This run uses the ASAP7 PDK with modified .lib files. The gates' delay, capacitance and power values were changed, so the results differ from those of the original ASAP7. The other PDK files (.lef, .gds, wire RC) are unchanged.

**config.mk**
```make
export PLATFORM = asap7
export DESIGN_NAME = apb_rr_master_arb
export DESIGN_NICKNAME = d
export VERILOG_FILES = /design/src/rtl/apb_rr_master_arb.sv
export SDC_FILE = /design/constraint.sdc
export NUM_CORES = 1
export LEC_CHECK = 0
export BUFFER_PORTS_ARGS = -buffer_cell BUFx2_ASAP7_75t_R
export CAP_MARGIN = 20
export CORE_MARGIN = 1
export CORE_UTILIZATION = 52
export CORNER = WC
export DETAILED_ROUTE_END_ITERATION = 6
export PLACE_DENSITY = 0.95
export SETUP_SLACK_MARGIN = 2.0
export SLEW_MARGIN = 20
export SYNTH_ARGS = -nofsm -noshare
export SYNTH_HDL_FRONTEND = slang
export SYNTH_SLANG_ARGS = --single-unit
export WC_NLDM_LIB_FILES = /design/modified/asap7sc7p5t_AO_RVT_SS_nldm_211120.lib /design/modified/asap7sc7p5t_INVBUF_RVT_SS_nldm_220122.lib /design/modified/asap7sc7p5t_OA_RVT_SS_nldm_211120.lib /design/modified/asap7sc7p5t_SIMPLE_RVT_SS_nldm_211120.lib /design/modified/asap7sc7p5t_SEQ_RVT_SS_nldm_220123.lib
```
**constraint.sdc**
```tcl
# times in ps, capacitances in fF
create_clock -name clk -period 970 [get_ports clk]
set_clock_uncertainty 20 [all_clocks]
set_input_delay 194 -clock clk [delete_from_list [all_inputs] [get_ports clk]]
set_output_delay 194 -clock clk [all_outputs]
set_load 0.5 [all_outputs]
```
**src/rtl/apb_rr_master_arb.sv**
```systemverilog
// Round-robin arbiter that lets NUM_REQ requesters share one APB master port.
// One transfer outstanding at a time: IDLE handshake, SETUP, ACCESS (with timeout), RESP.
module apb_rr_master_arb #(
  parameter int unsigned NUM_REQ = 4,
  parameter int unsigned ADDR_W  = 8,
  parameter int unsigned DATA_W  = 32,
  parameter int unsigned TIMEOUT = 16
) (
  input  logic                      clk,
  input  logic                      reset,
  input  logic [NUM_REQ-1:0]        req_valid,
  input  logic [NUM_REQ-1:0]        req_write,
  input  logic [NUM_REQ*ADDR_W-1:0] req_addr,
  input  logic [NUM_REQ*DATA_W-1:0] req_wdata,
  output logic [NUM_REQ-1:0]        req_ready,
  output logic [NUM_REQ-1:0]        rsp_valid,
  output logic [DATA_W-1:0]         rsp_rdata,
  output logic                      rsp_err,
  output logic                      psel,
  output logic                      penable,
  output logic [ADDR_W-1:0]         paddr,
  output logic                      pwrite,
  output logic [DATA_W-1:0]         pwdata,
  input  logic                      pready,
  input  logic [DATA_W-1:0]         prdata
);

  localparam int unsigned IDX_W = $clog2(NUM_REQ);
  localparam int unsigned CNT_W = $clog2(TIMEOUT);

  typedef enum logic [1:0] {IDLE, SETUP, ACCESS, RESP} state_t;

  state_t              state_q, state_d;
  logic [IDX_W-1:0]    last_grant;
  logic [IDX_W-1:0]    grant_q;
  logic [IDX_W-1:0]    winner;
  logic                any_valid;
  logic [CNT_W-1:0]    cnt_q;
  logic [ADDR_W-1:0]   addr_q;
  logic                write_q;
  logic [DATA_W-1:0]   wdata_q;
  logic [DATA_W-1:0]   rdata_q;
  logic                err_q;
  logic                timeout_hit;

  assign timeout_hit = (cnt_q == CNT_W'(TIMEOUT - 1));

  // First valid requester searching upward from the one after last_grant.
  always_comb begin
    winner    = '0;
    any_valid = 1'b0;
    for (int unsigned k = 1; k <= NUM_REQ; k++) begin
      if (!any_valid && req_valid[IDX_W'((32'(last_grant) + k) % NUM_REQ)]) begin
        any_valid = 1'b1;
        winner    = IDX_W'((32'(last_grant) + k) % NUM_REQ);
      end
    end
  end

  always_ff @(posedge clk) begin
    if (reset) state_q <= IDLE;
    else       state_q <= state_d;
  end

  always_comb begin
    state_d = state_q;
    case (state_q)
      IDLE:    if (any_valid) state_d = SETUP;
      SETUP:   state_d = ACCESS;
      ACCESS:  if (pready || timeout_hit) state_d = RESP;
      RESP:    state_d = IDLE;
      default: state_d = IDLE;
    endcase
  end

  // Command latch, round-robin pointer, wait counter and response capture.
  always_ff @(posedge clk) begin
    if (reset) begin
      last_grant <= IDX_W'(NUM_REQ - 1);
      grant_q    <= '0;
      cnt_q      <= '0;
      addr_q     <= '0;
      write_q    <= 1'b0;
      wdata_q    <= '0;
      rdata_q    <= '0;
      err_q      <= 1'b0;
    end else begin
      case (state_q)
        IDLE: begin
          if (any_valid) begin
            addr_q     <= req_addr[32'(winner)*ADDR_W +: ADDR_W];
            write_q    <= req_write[winner];
            wdata_q    <= req_wdata[32'(winner)*DATA_W +: DATA_W];
            grant_q    <= winner;
            last_grant <= winner;
          end
        end
        SETUP: cnt_q <= '0;
        ACCESS: begin
          if (pready) begin
            rdata_q <= write_q ? '0 : prdata;
            err_q   <= 1'b0;
          end else if (timeout_hit) begin
            rdata_q <= '0;
            err_q   <= 1'b1;
          end else begin
            cnt_q <= cnt_q + CNT_W'(1);
          end
        end
        default: ;
      endcase
    end
  end

  // Handshake is only offered in IDLE; suppressed while reset is held.
  always_comb begin
    req_ready = '0;
    if (state_q == IDLE && any_valid && !reset) req_ready[winner] = 1'b1;
  end

  always_comb begin
    rsp_valid = '0;
    if (state_q == RESP) rsp_valid[grant_q] = 1'b1;
  end

  assign rsp_rdata = (state_q == RESP) ? rdata_q : '0;
  assign rsp_err   = (state_q == RESP) && err_q;
  assign psel      = (state_q == SETUP) || (state_q == ACCESS);
  assign penable   = (state_q == ACCESS);
  assign paddr     = addr_q;
  assign pwrite    = write_q;
  assign pwdata    = wdata_q;

endmodule

```
**asap7_excerpts/config.mk**
```make
# Some lines of asap7/config.mk
# A value set with ?= is a default, which the design's own settings replace.
export DONT_USE_CELLS          = *x1p*_ASAP7* *xp*_ASAP7*
export DONT_USE_CELLS          += SDF* ICG*
export IO_PLACER_H             ?= M4
export IO_PLACER_V             ?= M5
export PLACE_DENSITY ?= 0.60
export MIN_ROUTING_LAYER       ?= M2
export MIN_CLK_ROUTING_LAYER   ?= M4
export MAX_ROUTING_LAYER       ?= M7
```
**asap7_excerpts/tech.lef**
```lef
# Some lines of asap7/lef/asap7_tech_1x_201209.lef
LAYER M2
  TYPE ROUTING ;
  DIRECTION HORIZONTAL ;
  WIDTH 0.018 ;
  PITCH 0.045 0.036 ;
END M2
LAYER M3
  TYPE ROUTING ;
  DIRECTION VERTICAL ;
  PITCH 0.036 ;
  WIDTH 0.018 ;
END M3
LAYER M4
  TYPE ROUTING ;
  DIRECTION HORIZONTAL ;
  PITCH 0.048 ;
  WIDTH 0.024 ;
END M4
LAYER M5
  TYPE ROUTING ;
  DIRECTION VERTICAL ;
  PITCH 0.048 ;
  WIDTH 0.024 ;
END M5
LAYER M6
  TYPE ROUTING ;
  DIRECTION HORIZONTAL ;
  PITCH 0.064 ;
  WIDTH 0.032 ;
END M6
LAYER M7
  TYPE ROUTING ;
  DIRECTION VERTICAL ;
  PITCH 0.064 ;
  WIDTH 0.032 ;
  TYPE ROUTING ;
  DIRECTION VERTICAL ;
END M7
# Some lines of asap7/lef/asap7sc7p5t_28_R_1x_220121a.lef
SITE asap7sc7p5t
  CLASS CORE ;
  SIZE 0.054 BY 0.270 ;
END asap7sc7p5t
```
**asap7_excerpts/setRC.tcl**
```tcl
# Some lines of asap7/setRC.tcl
# kohm/um and fF/um, for estimates until the routed wires are extracted.
set_layer_rc -layer M2 -resistance 4.62311E-02 -capacitance 1.84542E-01
set_layer_rc -layer M3 -resistance 3.63251E-02 -capacitance 1.53955E-01
set_layer_rc -layer M4 -resistance 2.03083E-02 -capacitance 1.89434E-01
set_layer_rc -layer M5 -resistance 1.93005E-02 -capacitance 1.71593E-01
set_layer_rc -layer M6 -resistance 1.18619E-02 -capacitance 1.76146E-01
set_layer_rc -layer M7 -resistance 1.25311E-02 -capacitance 1.47030E-01
set_wire_rc -signal -resistance 3.23151E-02 -capacitance 1.73323E-01
set_wire_rc -clock -resistance 5.13971E-02 -capacitance 1.44549E-01
```
**asap7_excerpts/modified/cells.lib**
```liberty
/* Modified .lib (not the original ASAP7 values) */
/* An excerpt, not the whole library; the values are the modified ones that the flow read. It holds,
   for a selection of cell families, the type with the most total area after synthesis (run 1). It
   also covers part of the worst setup path after layout (run 1). Some of that path's arcs have
   their delay table, with only the index points near the path's slews and loads. Of an arc's
   conditions, only those that set its delay on the path are kept. Further tables are examples, with
   their first few index points only. All files have the units and conditions of the first.
   Everything else is left out. */
/* /design/modified/asap7sc7p5t_AO_RVT_SS_nldm_211120.lib (modified) */
library (asap7sc7p5t_AO_RVT_SS_nldm_211120) {
  delay_model : table_lookup;
  capacitive_load_unit (1,ff);
  leakage_power_unit : "1pW";
  time_unit : "1ps";
  voltage_unit : "1V";
  nom_voltage : 0.63;
  lu_table_template (delay_template_7x7_x1) {
    variable_1 : input_net_transition;
    variable_2 : total_output_net_capacitance;
  }
  cell (AO21x1_ASAP7_75t_R) {
    area : 0.08748;
    pin (Y) {
      direction : output;
      function : "(A1 * A2) + (B)";
      max_capacitance : 46.08;
      timing () {
        related_pin : "B";
        timing_sense : positive_unate;
        timing_type : combinational;
        when : "(!A1 * A2)";
        cell_fall (delay_template_7x7_x1) {
          index_1 ("40, 80, 160");
          index_2 ("0.72, 1.44");
          values ( \
            "59.4111, 66.3644", \
            "69.6003, 77.0575", \
            "84.2567, 92.1039" \
          );
        }
      }
    }
    pin (A1) {
      direction : input;
      capacitance : 0.540231;
    }
    pin (A2) {
      direction : input;
      capacitance : 0.554665;
    }
    pin (B) {
      direction : input;
      capacitance : 0.555598;
    }
  }
  cell (AO221x1_ASAP7_75t_R) {
    area : 0.1458;
    leakage_power () {
      value : 1024.75;
    }
    pin (Y) {
      direction : output;
      function : "(A1 * A2) + (B1 * B2) + (C)";
      max_capacitance : 46.08;
    }
    pin (A1) {
      direction : input;
      capacitance : 0.459013;
    }
    pin (A2) {
      direction : input;
      capacitance : 0.424901;
    }
    pin (B1) {
      direction : input;
      capacitance : 0.507839;
    }
    pin (B2) {
      direction : input;
      capacitance : 0.473614;
    }
    pin (C) {
      direction : input;
      capacitance : 0.47029;
    }
  }
}
/* /design/modified/asap7sc7p5t_INVBUF_RVT_SS_nldm_220122.lib (modified) */
library (asap7sc7p5t_INVBUF_RVT_SS_nldm_211120) {
  lu_table_template (delay_template_7x7_x1) {
    variable_1 : input_net_transition;
    variable_2 : total_output_net_capacitance;
  }
  cell (BUFx2_ASAP7_75t_R) {
    area : 0.0729;
    leakage_power () {
      value : 1112.68;
    }
    pin (Y) {
      direction : output;
      function : "A";
      max_capacitance : 92.16;
      timing () {
        related_pin : "A";
        timing_sense : positive_unate;
        timing_type : combinational;
        cell_rise (delay_template_7x7_x1) {
          index_1 ("5, 10");
          index_2 ("5.76, 11.52");
          values ( \
            "51.175, 75.4616", \
            "53.5428, 77.9356" \
          );
        }
      }
    }
    pin (A) {
      direction : input;
      capacitance : 0.45585;
    }
  }
  cell (INVx1_ASAP7_75t_R) {
    area : 0.04374;
    leakage_power () {
      value : 261.648;
    }
    pin (Y) {
      direction : output;
      function : "!A";
      max_capacitance : 46.08;
      timing () {
        related_pin : "A";
        timing_sense : negative_unate;
        timing_type : combinational;
        cell_rise (delay_template_7x7_x1) {
          index_1 ("5, 10");
          index_2 ("0.72, 1.44");
          values ( \
            "15.0034, 22.0812", \
            "17.6753, 24.8019" \
          );
        }
      }
    }
    pin (A) {
      direction : input;
      capacitance : 0.630855;
    }
  }
}
/* /design/modified/asap7sc7p5t_OA_RVT_SS_nldm_211120.lib (modified) */
library (asap7sc7p5t_OA_RVT_SS_nldm_211120) {
  lu_table_template (delay_template_7x7_x1) {
    variable_1 : input_net_transition;
    variable_2 : total_output_net_capacitance;
  }
  power_lut_template (power_template_7x7_x1) {
    variable_1 : input_transition_time;
    variable_2 : total_output_net_capacitance;
  }
  cell (OA211x2_ASAP7_75t_R) {
    area : 0.11664;
    pin (Y) {
      direction : output;
      function : "(A1 * B * C) + (A2 * B * C)";
      max_capacitance : 92.16;
      timing () {
        related_pin : "A2";
        timing_sense : positive_unate;
        timing_type : combinational;
        cell_fall (delay_template_7x7_x1) {
          index_1 ("20, 40, 80");
          index_2 ("11.52, 23.04, 46.08");
          values ( \
            "70.9898, 95.545, 142.875", \
            "75.8258, 100.421, 147.784", \
            "86.1151, 110.7, 157.964" \
          );
        }
      }
    }
    pin (A1) {
      direction : input;
      capacitance : 0.389165;
    }
    pin (A2) {
      direction : input;
      capacitance : 0.414007;
    }
    pin (B) {
      direction : input;
      capacitance : 0.31385;
    }
    pin (C) {
      direction : input;
      capacitance : 0.322634;
    }
  }
  cell (OA31x2_ASAP7_75t_R) {
    area : 0.2187;
    leakage_power () {
      value : 1287.98;
    }
    pin (Y) {
      direction : output;
      function : "(A1 * B1) + (A2 * B1) + (A3 * B1)";
      max_capacitance : 92.16;
      internal_power () {
        related_pin : "B1";
        when : "(!A1 * !A2 * A3)";
        rise_power (power_template_7x7_x1) {
          index_1 ("5, 10");
          index_2 ("1.44, 2.88");
          values ( \
            "0.107501, 0.111328", \
            "0.106545, 0.110081" \
          );
        }
      }
    }
    pin (A1) {
      direction : input;
      capacitance : 0.706189;
    }
    pin (A2) {
      direction : input;
      capacitance : 0.709852;
    }
    pin (A3) {
      direction : input;
      capacitance : 0.863517;
    }
    pin (B1) {
      direction : input;
      capacitance : 0.400896;
    }
  }
}
/* /design/modified/asap7sc7p5t_SIMPLE_RVT_SS_nldm_211120.lib (modified) */
library (asap7sc7p5t_SIMPLE_RVT_SS_nldm_211120) {
  lu_table_template (delay_template_7x7_x1) {
    variable_1 : input_net_transition;
    variable_2 : total_output_net_capacitance;
  }
  power_lut_template (power_template_7x7_x1) {
    variable_1 : input_transition_time;
    variable_2 : total_output_net_capacitance;
  }
  cell (AND2x2_ASAP7_75t_R) {
    area : 0.08748;
    pin (Y) {
      direction : output;
      function : "(A * B)";
      max_capacitance : 92.16;
      timing () {
        related_pin : "B";
        timing_sense : positive_unate;
        timing_type : combinational;
        cell_fall (delay_template_7x7_x1) {
          index_1 ("80, 160, 320");
          index_2 ("1.44, 2.88, 5.76");
          values ( \
            "64.023, 70.2203, 80.3184", \
            "82.8165, 89.4855, 100.168", \
            "107.663, 115.247, 126.844" \
          );
        }
      }
    }
    pin (A) {
      direction : input;
      capacitance : 0.528045;
    }
    pin (B) {
      direction : input;
      capacitance : 0.578658;
    }
  }
  cell (AND3x1_ASAP7_75t_R) {
    area : 0.08748;
    leakage_power () {
      value : 527.73;
    }
    pin (Y) {
      direction : output;
      function : "(A * B * C)";
      max_capacitance : 46.08;
      internal_power () {
        related_pin : "C";
        rise_power (power_template_7x7_x1) {
          index_1 ("5, 10, 20");
          index_2 ("0.72, 1.44, 2.88");
          values ( \
            "0.0880404, 0.091312, 0.094676", \
            "0.0859393, 0.0891382, 0.0924988", \
            "0.0830125, 0.086009, 0.0892974" \
          );
        }
      }
    }
    pin (A) {
      direction : input;
      capacitance : 0.647428;
    }
    pin (B) {
      direction : input;
      capacitance : 0.603137;
    }
    pin (C) {
      direction : input;
      capacitance : 0.602205;
    }
  }
  cell (NAND2x1_ASAP7_75t_R) {
    area : 0.08748;
    leakage_power () {
      value : 520.149;
    }
    pin (Y) {
      direction : output;
      function : "(!A) + (!B)";
      max_capacitance : 46.08;
      timing () {
        related_pin : "A";
        timing_sense : negative_unate;
        timing_type : combinational;
        cell_rise (delay_template_7x7_x1) {
          index_1 ("5, 10");
          index_2 ("0.72, 1.44");
          values ( \
            "17.5116, 23.0643", \
            "19.4351, 25.0355" \
          );
        }
      }
    }
    pin (A) {
      direction : input;
      capacitance : 0.91565;
    }
    pin (B) {
      direction : input;
      capacitance : 0.9152;
    }
  }
  cell (NOR2x1_ASAP7_75t_R) {
    area : 0.08748;
    leakage_power () {
      value : 838.569;
    }
    pin (Y) {
      direction : output;
      function : "(!A * !B)";
      max_capacitance : 46.08;
    }
    pin (A) {
      direction : input;
      capacitance : 0.73336;
    }
    pin (B) {
      direction : input;
      capacitance : 0.74541;
    }
  }
  cell (NOR2x2_ASAP7_75t_R) {
    area : 0.1458;
    pin (Y) {
      direction : output;
      function : "(!A * !B)";
      max_capacitance : 92.16;
      timing () {
        related_pin : "B";
        timing_sense : negative_unate;
        timing_type : combinational;
        cell_fall (delay_template_7x7_x1) {
          index_1 ("40, 80");
          index_2 ("2.88, 5.76");
          values ( \
            "39.5056, 51.8308", \
            "53.7515, 70.7759" \
          );
        }
      }
    }
    pin (A) {
      direction : input;
      capacitance : 1.4119;
    }
    pin (B) {
      direction : input;
      capacitance : 1.50323;
    }
  }
  cell (OR2x2_ASAP7_75t_R) {
    area : 0.08748;
    leakage_power () {
      value : 749.944;
    }
    pin (Y) {
      direction : output;
      function : "(A) + (B)";
      max_capacitance : 92.16;
      timing () {
        related_pin : "A";
        timing_sense : positive_unate;
        timing_type : combinational;
        cell_rise (delay_template_7x7_x1) {
          index_1 ("5, 10, 20");
          index_2 ("1.44, 2.88");
          values ( \
            "21.2038, 25.5168", \
            "22.7344, 27.0434", \
            "25.6346, 29.9325" \
          );
        }
      }
    }
    pin (A) {
      direction : input;
      capacitance : 0.482495;
    }
    pin (B) {
      direction : input;
      capacitance : 0.496557;
    }
  }
}
/* /design/modified/asap7sc7p5t_SEQ_RVT_SS_nldm_220123.lib (modified) */
library (asap7sc7p5t_SEQ_RVT_SS_nldm_220123) {
  lu_table_template (delay_template_7x7) {
    variable_1 : input_net_transition;
    variable_2 : total_output_net_capacitance;
  }
  power_lut_template (passive_power_template_7x1) {
    variable_1 : input_transition_time;
  }
  cell (DFFHQNx1_ASAP7_75t_R) {
    area : 0.2916;
    leakage_power () {
      value : 2235.25;
    }
    pin (QN) {
      direction : output;
      function : "IQN";
      max_capacitance : 46.08;
      timing () {
        related_pin : "CLK";
        timing_sense : non_unate;
        timing_type : rising_edge;
        cell_rise (delay_template_7x7) {
          index_1 ("5, 10");
          index_2 ("0.72, 1.44");
          values ( \
            "55.8037, 61.9931", \
            "57.2674, 63.4526" \
          );
        }
      }
    }
    pin (CLK) {
      direction : input;
      capacitance : 0.460037;
      internal_power () {
        when : "(!D * !QN)";
        fall_power (passive_power_template_7x1) {
          index_1 ("5, 10");
          values ( \
            "0.406172, 0.404279" \
          );
        }
      }
    }
    pin (D) {
      direction : input;
      capacitance : 0.540468;
    }
    ff (IQN,IQNN) {
      clocked_on : "CLK";
      next_state : "!D";
    }
  }
}
```
The following results are with the modified .lib, not the original.
# [Cells and area after synthesis (run 1), for the excerpt's cell types]
[synth_cell_usage] cell_type="DFFHQNx1" count=84 total_area_um2=24.494
[synth_cell_usage] cell_type="OA31x2" count=41 total_area_um2=8.967
[synth_cell_usage] cell_type="AND3x1" count=88 total_area_um2=7.698
[synth_cell_usage] cell_type="AO221x1" count=42 total_area_um2=6.124
[synth_cell_usage] cell_type="AND2x2" count=42 total_area_um2=3.674
[synth_cell_usage] cell_type="INVx1" count=84 total_area_um2=3.674
[synth_cell_usage] cell_type="BUFx2" count=29 total_area_um2=2.114
[synth_cell_usage] cell_type="AO21x1" count=7 total_area_um2=0.612
[synth_cell_usage] cell_type="NAND2x1" count=6 total_area_um2=0.525
[synth_cell_usage] cell_type="OA211x2" count=4 total_area_um2=0.467
[synth_cell_usage] cell_type="NOR2x1" count=5 total_area_um2=0.437
[synth_cell_usage] cell_type="NOR2x2" count=3 total_area_um2=0.437
[synth_cell_usage] cell_type="OR2x2" count=5 total_area_um2=0.437
[synth_cell_usage] cell_type="types not in the excerpt (18)" count=134 total_area_um2=16.169
[synth_cell_usage] cell_type="total" count=574 total_area_um2=75.831

# [Slew, load and delay along the final worst setup path (run 1)]
# Extracted parasitics: loads include the wires, and delays are computed at the effective capacitance, not at the whole load.
[layout_launch] kind="input port to output port" input_arrival_ps=194.0
[layout_path_arcs] cell_type="BUFx2" pins="A -> Y" edge_in_out="rise -> rise" input_wire_delay_ps=0.0 input_transition_ps=0.1 fanout=8 load_fF=7.17 arc_delay_ps=54.3 out_arrival_ps=248.3
[layout_path_arcs] cell_type="NOR2x2" pins="B -> Y" edge_in_out="rise -> fall" input_wire_delay_ps=1.0 input_transition_ps=75.9 fanout=4 load_fF=3.17 arc_delay_ps=53.9 out_arrival_ps=303.2
[layout_path_arcs] cell_type="AO21x1" pins="B -> Y" edge_in_out="fall -> fall" input_wire_delay_ps=0.1 input_transition_ps=53.7 fanout=1 load_fF=0.61 arc_delay_ps=61.8 out_arrival_ps=365.1
[layout_path_arcs] cell_type="OA211x2" pins="A2 -> Y" edge_in_out="fall -> fall" input_wire_delay_ps=0.0 input_transition_ps=24.8 fanout=38 load_fF=26.52 arc_delay_ps=100.7 out_arrival_ps=465.8
[layout_path_arcs] cell_type="AND2x2" pins="B -> Y" edge_in_out="fall -> fall" input_wire_delay_ps=6.5 input_transition_ps=133.6 fanout=1 load_fF=0.61 arc_delay_ps=72.8 out_arrival_ps=545.2
[layout_path_arcs] cell_type="BUFx2" pins="A -> Y" edge_in_out="fall -> fall" input_wire_delay_ps=0.0 input_transition_ps=20.5 fanout=1 load_fF=0.72 arc_delay_ps=40.0 out_arrival_ps=585.3
[layout_capture] arrival_time_ps=585.3 required_time_ps=756.0 setup_slack_ps=170.7

The following results are with the modified .lib, not the original.
==> impl_metrics.yaml, run 1 <==
yosys:
  ys_seq_elements: 84
  ys_types: 31
  synth_cells: 574
  syn_nets: 777
  synth_area_per_cell_um2: 0.132
  synth_area_um2: 75.8
  seq_area_frac_synth: 0.323
  ys.warnings.count: 1
die:
  num_rows: 44
  pin_count: 287
  die-area_um2: 198
  die_h_um: 14.1
  start_util: 0.530
  die_w_um: 14.1
  core_um2: 143
worst_hold_path:
  hold_path_depth: 2
  hp-class: "reg -> reg"
finish:
  fin_nets: 1025
  layout-drive-gt1-share: 0.507
  final_cells: 915
  layout_common_cells: "BUFx2, AND3x1, DFFHQNx1"
  area_growth_pct: 26.3
  post-route-cell-area_um2: 95.8
  mostFrequentLayoutCell: "BUFx2"
  antenna_cells: 0
routing:
  m4_length_um: 393
  drt-pass1-iter-count: 6
  drtAntennaViolNets: 0
  vias: 6648
  drc: 0
  routedLengthm2_um: 572
  wl_m3_um: 894
  detail_route.wl_per_cell_um: 2.23
  drt_iter0_drc: 249
  wl_mm: 2.04
  via_per_inst: 7.27
critical_path:
  crit_slowest_cell: "OA211x2"
  worst_setup_path_start_kind: "primary input"
  cp-end-kind: "output port"
  slowest_delay_ps: 101
  critPathMaxFanout: 38
  path_cells: "BUFx2 -> NOR2x2 -> AO21x1 -> OA211x2 -> AND2x2 -> BUFx2"
  reg2reg_depth: 6
  critical_path_class: "in -> out"
  cpMostUsedCell: "BUFx2"
  crit_required_ps: 756
  crit_arrival_ps: 585
clock_tree:
  h-tree-depth: 3
  cts.path.max_buffers: 2
  post_cts_resized: 0
  clk_root_buffer_cell: "BUFx4"
  cts_sinks: 84
  cts_buffers: 9
  cts_setup_buffers: 0
  cts_tree: "done"
  clk_pin_slew_ps: 52
  hold_buffers: 0
  insertion_delay_ps: 128
pwr:
  p_per_area_nw_per_um2: 2490
  clkPwrFrac: 0.195
  combPwrFrac: 0.400
  p_sw_uw: 86.1
  peakVddDrop_uv: 809
  intPower_uw: 152
  p_leak_nw: 635
  seq_power_share: 0.406
  swShare: 0.361
placement:
  hpwl_mm: 1.62
  dpl_cell_area_um2: 94.2
  portBuffers: 286
  dpl.cell_count: 899
  gp_congestion: 0.585
global_route:
  grt_pass1_vias: 6434
  grt_use_m3: 0.232
  track_usage: 0.124
  busiest_layer: "M3"
  grt_pass1_wl_mm: 3.09
  overflow: 0
  use_m4: 0.0921
  global_route.usage.m2: 0.225
  grt_max_degree: 63
timing:
  hold-worst-slack_ps: 71.9
  setup_viol: 0
  min_period_over_period: 0.824
  fin_crit_ps: 799
  rsz0062_at_grt: "no"
  fmax_mhz: 1250
  maxSlewHeadroom: 0.303
  worst_pin_slew_ps: 223
  finalSetupTns_ps: 0
  report.final.slew_viol_count: 0
  final-hold-violation-count: 0
run:
  drv_cap: 0
run_status:
  status: "completed"
[final cells by class]
cell class | count | area, µm²
Clock buffer | 11 | 1.14
Clock inverter | 5 | 0.423
Fill cell | 704 | 47.3
Inverter | 86 | 3.83
Multi-Input combinational cell | 344 | 41.2
Sequential cell | 84 | 24.5
Tap cell | 88 | 2.57
Timing Repair Buffer | 297 | 22.1
[layer usage]
layer  up-vias  part of all wire
M5           4             0.089
M1        2557                 -
M2        3312              0.28
M3         594              0.44
M4         181              0.19
M6           0           0.00049
M7           -                 0
[per-stage QoR]
stage	setup WS (ps)	total power, mW	utilization
final	171	0.239	0.670
after detailed placement	171	0.195	0.659
after global placement	180	0.193	0.657
after global routing	156	0.246	0.670
after CTS	180	0.239	0.670
after floorplan	257	0.175	-
[worst paths after layout]
kind                                 from                       to  slack (ps)
setup reg to reg  state_q[1]$_SDFFE_PP0P_  pwdata[22]$_SDFFE_PP0P_         310
hold reg to reg     cnt_q[3]$_SDFFE_PP0P_    cnt_q[3]$_SDFFE_PP0P_          72
setup / recovery             req_valid[1]             req_ready[3]         171
hold / removal      cnt_q[3]$_SDFFE_PP0P_    cnt_q[3]$_SDFFE_PP0P_          72
[power by group through the flow]
stage / Combinational (mW) / Clock (mW) / Sequential, mW
6_report: 0.0953 / 0.0464 / 0.0968
5_1_grt: 0.0998 / 0.0491 / 0.0976
4_1_cts: 0.0951 / 0.0466 / 0.0968
3_5_place_dp: 0.0950 / 0 / 0.0999
3_3_place_gp: 0.0932 / 0 / 0.0998
2_1_floorplan: 0.0770 / 0 / 0.0976
[synth_stat cells (all sizes together)]
library cell,count,area share
INV,86,0.050
OAI21,6,0.0092
OAI22,1,0.0019
AND2,43,0.050
OR2,5,0.0058
AO221,42,0.081
NAND2,6,0.0069
DFFHQN,84,0.32
OA211,4,0.0062
AOI211,1,0.0023
OA21,5,0.0067
AND4,1,0.0013
BUF,60,0.083
OR3,5,0.0060
OA31,41,0.12
AND3,88,0.10
AOI21,46,0.071
NOR3,1,0.0021
AO21,7,0.0081
AOI221,1,0.0027
AO32,33,0.051
NOR2,8,0.012
[state kept, by name, summed over array words and instances (netlist names), 2 cells and up]
register / cells
cnt_q: 4
rdata_q: 32
paddr: 8
state_q: 2
pwdata: 32
last_grant: 2
grant_q: 2
[cell families after synthesis]
kind of cell           synth area share
DFF                               0.323
buffers and inverters             0.134
and+or+nand+nor                   0.186
AOI/OAI and AO/OA                 0.358
[worst max-delay path, delay by kind of cell]
family	cells	cell delay, ps
AOI/OAI and AO/OA	2	162
buffers and inverters	2	94
and+or+nand+nor	2	127
Note: power is estimated with default switching activity, not from simulation.
==> run 2: changes to the inputs <==
--- a/config.mk
+++ b/config.mk
@@ -5,13 +5,14 @@
 export SDC_FILE = /design/constraint.sdc
 export NUM_CORES = 1
 export LEC_CHECK = 0
+export ABC_AREA = 1
 export BUFFER_PORTS_ARGS = -buffer_cell BUFx2_ASAP7_75t_R
 export CAP_MARGIN = 20
 export CORE_MARGIN = 1
-export CORE_UTILIZATION = 52
+export CORE_UTILIZATION = 51
 export CORNER = WC
 export DETAILED_ROUTE_END_ITERATION = 6
-export PLACE_DENSITY = 0.95
+export PLACE_DENSITY = 0.94
 export SETUP_SLACK_MARGIN = 2.0
 export SLEW_MARGIN = 20
 export SYNTH_ARGS = -nofsm -noshare
==> constraint.sdc (replaced) <==
# times in ps, capacitances in fF
create_clock -name clk -period 825 [get_ports clk]
set_clock_uncertainty 20 [all_clocks]
set_input_delay 165 -clock clk [delete_from_list [all_inputs] [get_ports clk]]
set_output_delay 165 -clock clk [all_outputs]
set_load 0.5 [all_outputs]
The following results are with the modified .lib, not the original.
==> run 2 against run 1 <==
Against the previous run: synthesized cell count is 53% higher; clock power is 13% higher; non-clock buffer count is 23 higher; die area is 23% higher; setup slack worse by 150 ps; register-to-register slack worse by 190 ps; wire length is 18% higher; worst hold slack worse by 18 ps; global-route usage is 0.56 points lower; total power grew to 2.9 times the previous value; area after synthesis is 25% higher; flip-flop and latch count stayed put.
==> impl_metrics.yaml, run 2 <==
run_status:
  status: "completed"
critical_path:
  crit_arrival_ps: 624
  critical_path_class: "reg -> out"
  crit_required_ps: 640
  r2r_start: "last_grant[0]$_SDFFE_PP1P_"
  critPathMaxFanout: 5
  worst_setup_path_start_kind: "flip-flop"
  cp-end-kind: "output port"
  crit_start: "last_grant[0]$_SDFFE_PP1P_"
timing:
  hold-worst-slack_ps: 53.5
  report.final.slew_viol_count: 0
  setup_slack_ps: 16.3
  min_period_over_period: 0.980
  maxSlewHeadroom: 0.251
  fmax_mhz: 1240
  fin_crit_ps: 809
  finalSetupTns_ps: 0
  rsz0062_at_grt: "yes"
  worst_pin_slew_ps: 240
  setup_viol: 0
  final-hold-violation-count: 0
routing:
  drt_iter0_drc: 142
  drtAntennaViolNets: 0
  via_per_inst: 6.67
  wl_mm: 2.42
  vias: 8165
  drc: 0
  detail_route.wl_per_cell_um: 1.98
  drt-pass1-iter-count: 3
finish:
  fillerInstances: 875
  layout-drive-gt1-share: 0.512
  final_cells: 1224
  post-route-cell-area_um2: 115
  area_growth_pct: 21.5
  layout_common_cells: "BUFx2, INVx1, OA21x2"
  mostFrequentLayoutCell: "BUFx2"
  fin_nets: 1323
  antenna_cells: 0
  post-route-util: 0.627
die:
  pin_count: 287
  die-area_um2: 244
  num_rows: 50
  die_w_um: 15.6
  core_um2: 184
  die_h_um: 15.6
  start_util: 0.516
placement:
  portBuffers: 286
  pre_cts_ws_ps: 58.0
  hpwl_mm: 1.93
  dpl.cell_count: 1197
  dpl_cell_area_um2: 112
  gp_congestion: 0.609
global_route:
  grt_pass1_wl_mm: 3.75
  grt_max_degree: 57
  grt_pass1_vias: 7809
  track_usage: 0.118
  overflow: 0
clock_tree:
  cts_sinks: 84
  insertion_delay_ps: 125
  cts.path.max_buffers: 2
  clk_root_buffer_cell: "BUFx4"
  cts_tree: "done"
  cts_buffers: 9
  h-tree-depth: 3
  clk_pin_slew_ps: 54
yosys:
  synth_commonest_cells: "INVx1, OA21x2, OAI21x1"
  yosysTopAreaCell: "DFFHQNx1"
  synthDominantCellAreaShare: 0.258
  syn_nets: 1080
  synth_area_per_cell_um2: 0.108
  seq_area_frac_synth: 0.258
  ys.warnings.count: 1
  synth_top_cells_by_area: "DFFHQNx1, OAI21x1, OA21x2, INVx1, BUFx2"
  yosysMostFrequentCell: "INVx1"
  ys_types: 29
  async_reset_ff_frac: 0
  synth_top_flop_cell: "DFFHQNx1"
  synth_area_um2: 94.8
  ys_seq_elements: 84
  synth_cells: 877
pwr:
  total_power_uw: 687
  p_per_area_nw_per_um2: 5960
  peakVddDrop_uv: 2130
  p_leak_nw: 805
worst_hold_path:
  holdCritStartpoint: "cnt_q[3]$_SDFFE_PP0P_"
  hp-class: "reg -> reg"
run:
  drv_cap: 0
-- run 2: worst paths after layout --
kind,depth (start not counted),slack [ps],end
setup / recovery,8,16,req_ready[3]
hold / removal,1,54,cnt_q[3]$_SDFFE_PP0P_
setup reg to reg,10,123,pwdata[11]$_SDFFE_PP0P_
hold reg to reg,1,54,cnt_q[3]$_SDFFE_PP0P_
-- run 2: cells by family after synthesis --
group           after synthesis  share of synthesized area
simple gates                155                      0.148
buf+inv                     279                      0.180
flops                        84                      0.258
compound gates              357                      0.411
xor+xnor                      2                    0.00338
-- run 2: per-layer routing --
| layer | GRT usage | wire [µm] |
|---|---|---|
| M6 | 0 | 0 |
| M3 | 0.219 | 1070 |
| M4 | 0.0760 | 455 |
| M5 | 0.0420 | 123 |
| M2 | 0.246 | 765 |
| M7 | 0 | 0 |
-- run 2: critical path, stage by stage (launching register included) --
cell and delay [ps]:
DFFHQNx2 96, BUFx4f 58, BUFx6f 41, OAI21x1 32, NOR2x2 46, NAND2x1 34
AND3x1 74, AND4x1 71, BUFx2 45
-- run 2: timing repair --
item | 4_1_cts | 5_1_grt
setup buffers | 4 | 8
hold buffers | 0 | 0
gates resized for setup | 2 | 5
pin swaps | 0 | 2
setup endpoints to repair | 4 | 4
hold endpoints to repair | 0 | 0
-- run 2: power breakdown --
part	internal (mW)	leakage, nW	total (mW)	switching, mW
registers	0.127	163	0.139	0.0120
logic	0.211	629	0.495	0.283
clock network	0.0193	12.5	0.0526	0.0333
-- run 2: area by class of cell --
| type | count | area [µm²] | area share |
|---|---|---|---|
| clock buffer | 11 | 1.14 | 0.00987 |
| clock inverter | 4 | 0.306 | 0.00266 |
| inverter | 191 | 8.62 | 0.0748 |
| multi-input combinational | 514 | 53.5 | 0.464 |
| sequential | 84 | 24.5 | 0.213 |
| tap | 100 | 2.92 | 0.0253 |
| timing repair buffer | 320 | 24.3 | 0.211 |
==> run 3: changes to the inputs <==
--- a/config.mk
+++ b/config.mk
@@ -11,7 +11,9 @@
 export CORE_MARGIN = 1
 export CORE_UTILIZATION = 51
 export CORNER = WC
+export CTS_BUF_LIST = BUFx4_ASAP7_75t_R BUFx8_ASAP7_75t_R BUFx16f_ASAP7_75t_R
 export DETAILED_ROUTE_END_ITERATION = 6
+export GPL_ROUTABILITY_DRIVEN = 0
 export PLACE_DENSITY = 0.94
 export SETUP_SLACK_MARGIN = 2.0
 export SLEW_MARGIN = 20
The following results are with the modified .lib, not the original.
==> run 3 against run 2 <==
Against the previous run: flip-flop and latch count did not move; die area unchanged; global-route usage did not move; final area barely moved; critical path depth is the same; wire length stayed put; worst hold slack is the same; via count is essentially flat; critical path type unchanged.
==> impl_metrics.yaml, run 3 (synthesis results as in run 2) <==
run_status:
  status: "completed"
timing:
  fmax_mhz: 1240
  rsz0062_at_grt: "yes"
  maxSlewHeadroom: 0.251
  report.final.slew_viol_count: 0
  hold-worst-slack_ps: 53.5
  final-hold-violation-count: 0
  worst_pin_slew_ps: 240
  min_period_over_period: 0.980
  fin_crit_ps: 809
  setup_viol: 0
routing:
  vias: 8163
  via_per_inst: 6.67
  detail_route.wl_per_cell_um: 1.98
  drtAntennaViolNets: 0
  drt-pass1-iter-count: 3
  drt_iter0_drc: 134
  wl_mm: 2.42
  drc: 0
finish:
  fin_nets: 1323
  area.sequential_um2: 24.5
  layout_common_cells: "BUFx2, INVx1, OA21x2"
  area_growth_pct: 21.6
  layout-drive-gt1-share: 0.512
  multi_input_area_um2: 53.5
  antenna_cells: 0
  fillerInstances: 875
  mostFrequentLayoutCell: "BUFx2"
  final_cells: 1224
critical_path:
  crit_start: "last_grant[0]$_SDFFE_PP1P_"
  crit_required_ps: 640
  slowest_delay_ps: 96
  path_cells: "BUFx4f -> BUFx6f -> OAI21x1 -> NOR2x2 -> NAND2x1 -> AND3x1 -> AND4x1 -> BUFx2"
  ff2ff_setup_slack_ps: 123
  critical_path_class: "reg -> out"
  worst_setup_path_start_kind: "flip-flop"
  r2r_start: "last_grant[0]$_SDFFE_PP1P_"
  cp-end-kind: "output port"
  crit_slowest_cell: "DFFHQNx2"
  crit_arrival_ps: 624
  critPathMaxFanout: 5
worst_hold_path:
  holdCritStartpoint: "cnt_q[3]$_SDFFE_PP0P_"
  hp-class: "reg -> reg"
global_route:
  grt_pass1_wl_mm: 3.75
  grt_max_degree: 57
  grt_pass1_vias: 7809
  overflow: 0
  track_usage: 0.118
pwr:
  p_leak_nw: 806
  p_per_area_nw_per_um2: 5970
  combPwrFrac: 0.719
  peakVddDrop_uv: 2130
  seq_power_share: 0.203
  swShare: 0.477
  p_sw_uw: 328
  intPower_uw: 359
  clkPwrFrac: 0.078
placement:
  dpl.cell_count: 1197
  portBuffers: 286
  hpwl_mm: 1.93
die:
  die-area_um2: 244
  die_w_um: 15.6
  pin_count: 287
  start_util: 0.516
  core_um2: 184
  num_rows: 50
  die_h_um: 15.6
clock_tree:
  insertion_delay_ps: 125
  cts_buffers: 9
  h-tree-depth: 3
  cts_tree: "done"
  clk_root_buffer_cell: "BUFx4"
  cts_sinks: 84
  hold_buffers: 0
  clk_pin_slew_ps: 54
  cts.path.max_buffers: 2
run:
  drv_cap: 0
-- run 3: per-stage QoR --
step / setup WS [ps] / TNS, ps / power (mW) / area (µm²) / utilization
3_5_place_dp: 58.0 / 0 / 0.626 / 112 / 0.612
2_1_floorplan: 121 / 0 / 0.587 / 94.8 / -
6_report: 16.3 / 0 / 0.688 / 115 / 0.628
3_3_place_gp: 71.7 / 0 / 0.619 / 112 / 0.612
4_1_cts: 7.67 / 0 / 0.679 / 114 / 0.622
5_1_grt: -6.58 / -6.58 / 0.721 / 115 / 0.628
-- run 3: power groups by stage --
stage | Clock (mW) | Combinational (mW) | Sequential, mW
floorplan | 0 | 0.448 | 0.139
global placement | 0 | 0.473 | 0.145
detailed placement | 0 | 0.480 | 0.146
CTS | 0.0543 | 0.484 | 0.141
global route | 0.0570 | 0.523 | 0.141
finish | 0.0539 | 0.495 | 0.139
-- run 3: final timing paths --
| kind | to | cells after the start |
|---|---|---|
| hold reg to reg | cnt_q[3]$_SDFFE_PP0P_ | 1 |
| setup reg to reg | pwdata[11]$_SDFFE_PP0P_ | 10 |
| hold / removal | cnt_q[3]$_SDFFE_PP0P_ | 1 |
| setup / recovery | req_ready[3] | 8 |
-- run 3: critical path, delay by kind of cell (launching register included) --
kind,cells,cell delay (ps)
AOI/OAI and AO/OA,1,32
buffers and inverters,3,143
DFF,1,96
and+or+nand+nor,4,225
-- run 3: metal layers --
layer | GRT usage | vias to the layer above | wire length (µm)
M1 | - | 3270 | -
M2 | 0.246 | 4082 | 765
M3 | 0.219 | 680 | 1070
M4 | 0.0760 | 131 | 456
M5 | 0.0420 | 0 | 123
M6 | 0 | 0 | 0
M7 | 0 | - | 0
-- run 3: final cells by class --
type / count / share of cell area
clock buffers: 11 / 0.0104
clock inverters: 4 / 0.00266
inverters: 191 / 0.0747
multi-input cells: 514 / 0.464
flip-flops and latches: 84 / 0.213
well taps: 100 / 0.0253
repair buffers: 320 / 0.211
-- run 3: repair_timing --
| action | CTS | global route |
|---|---|---|
| gates resized for setup | 2 | 5 |
| endpoints found under the setup margin | 4 | 4 |
| setup buffers | 4 | 8 |
| pin swaps | 0 | 2 |
| gates cloned | 0 | 0 |
| endpoints found under the hold margin | 0 | 0 |
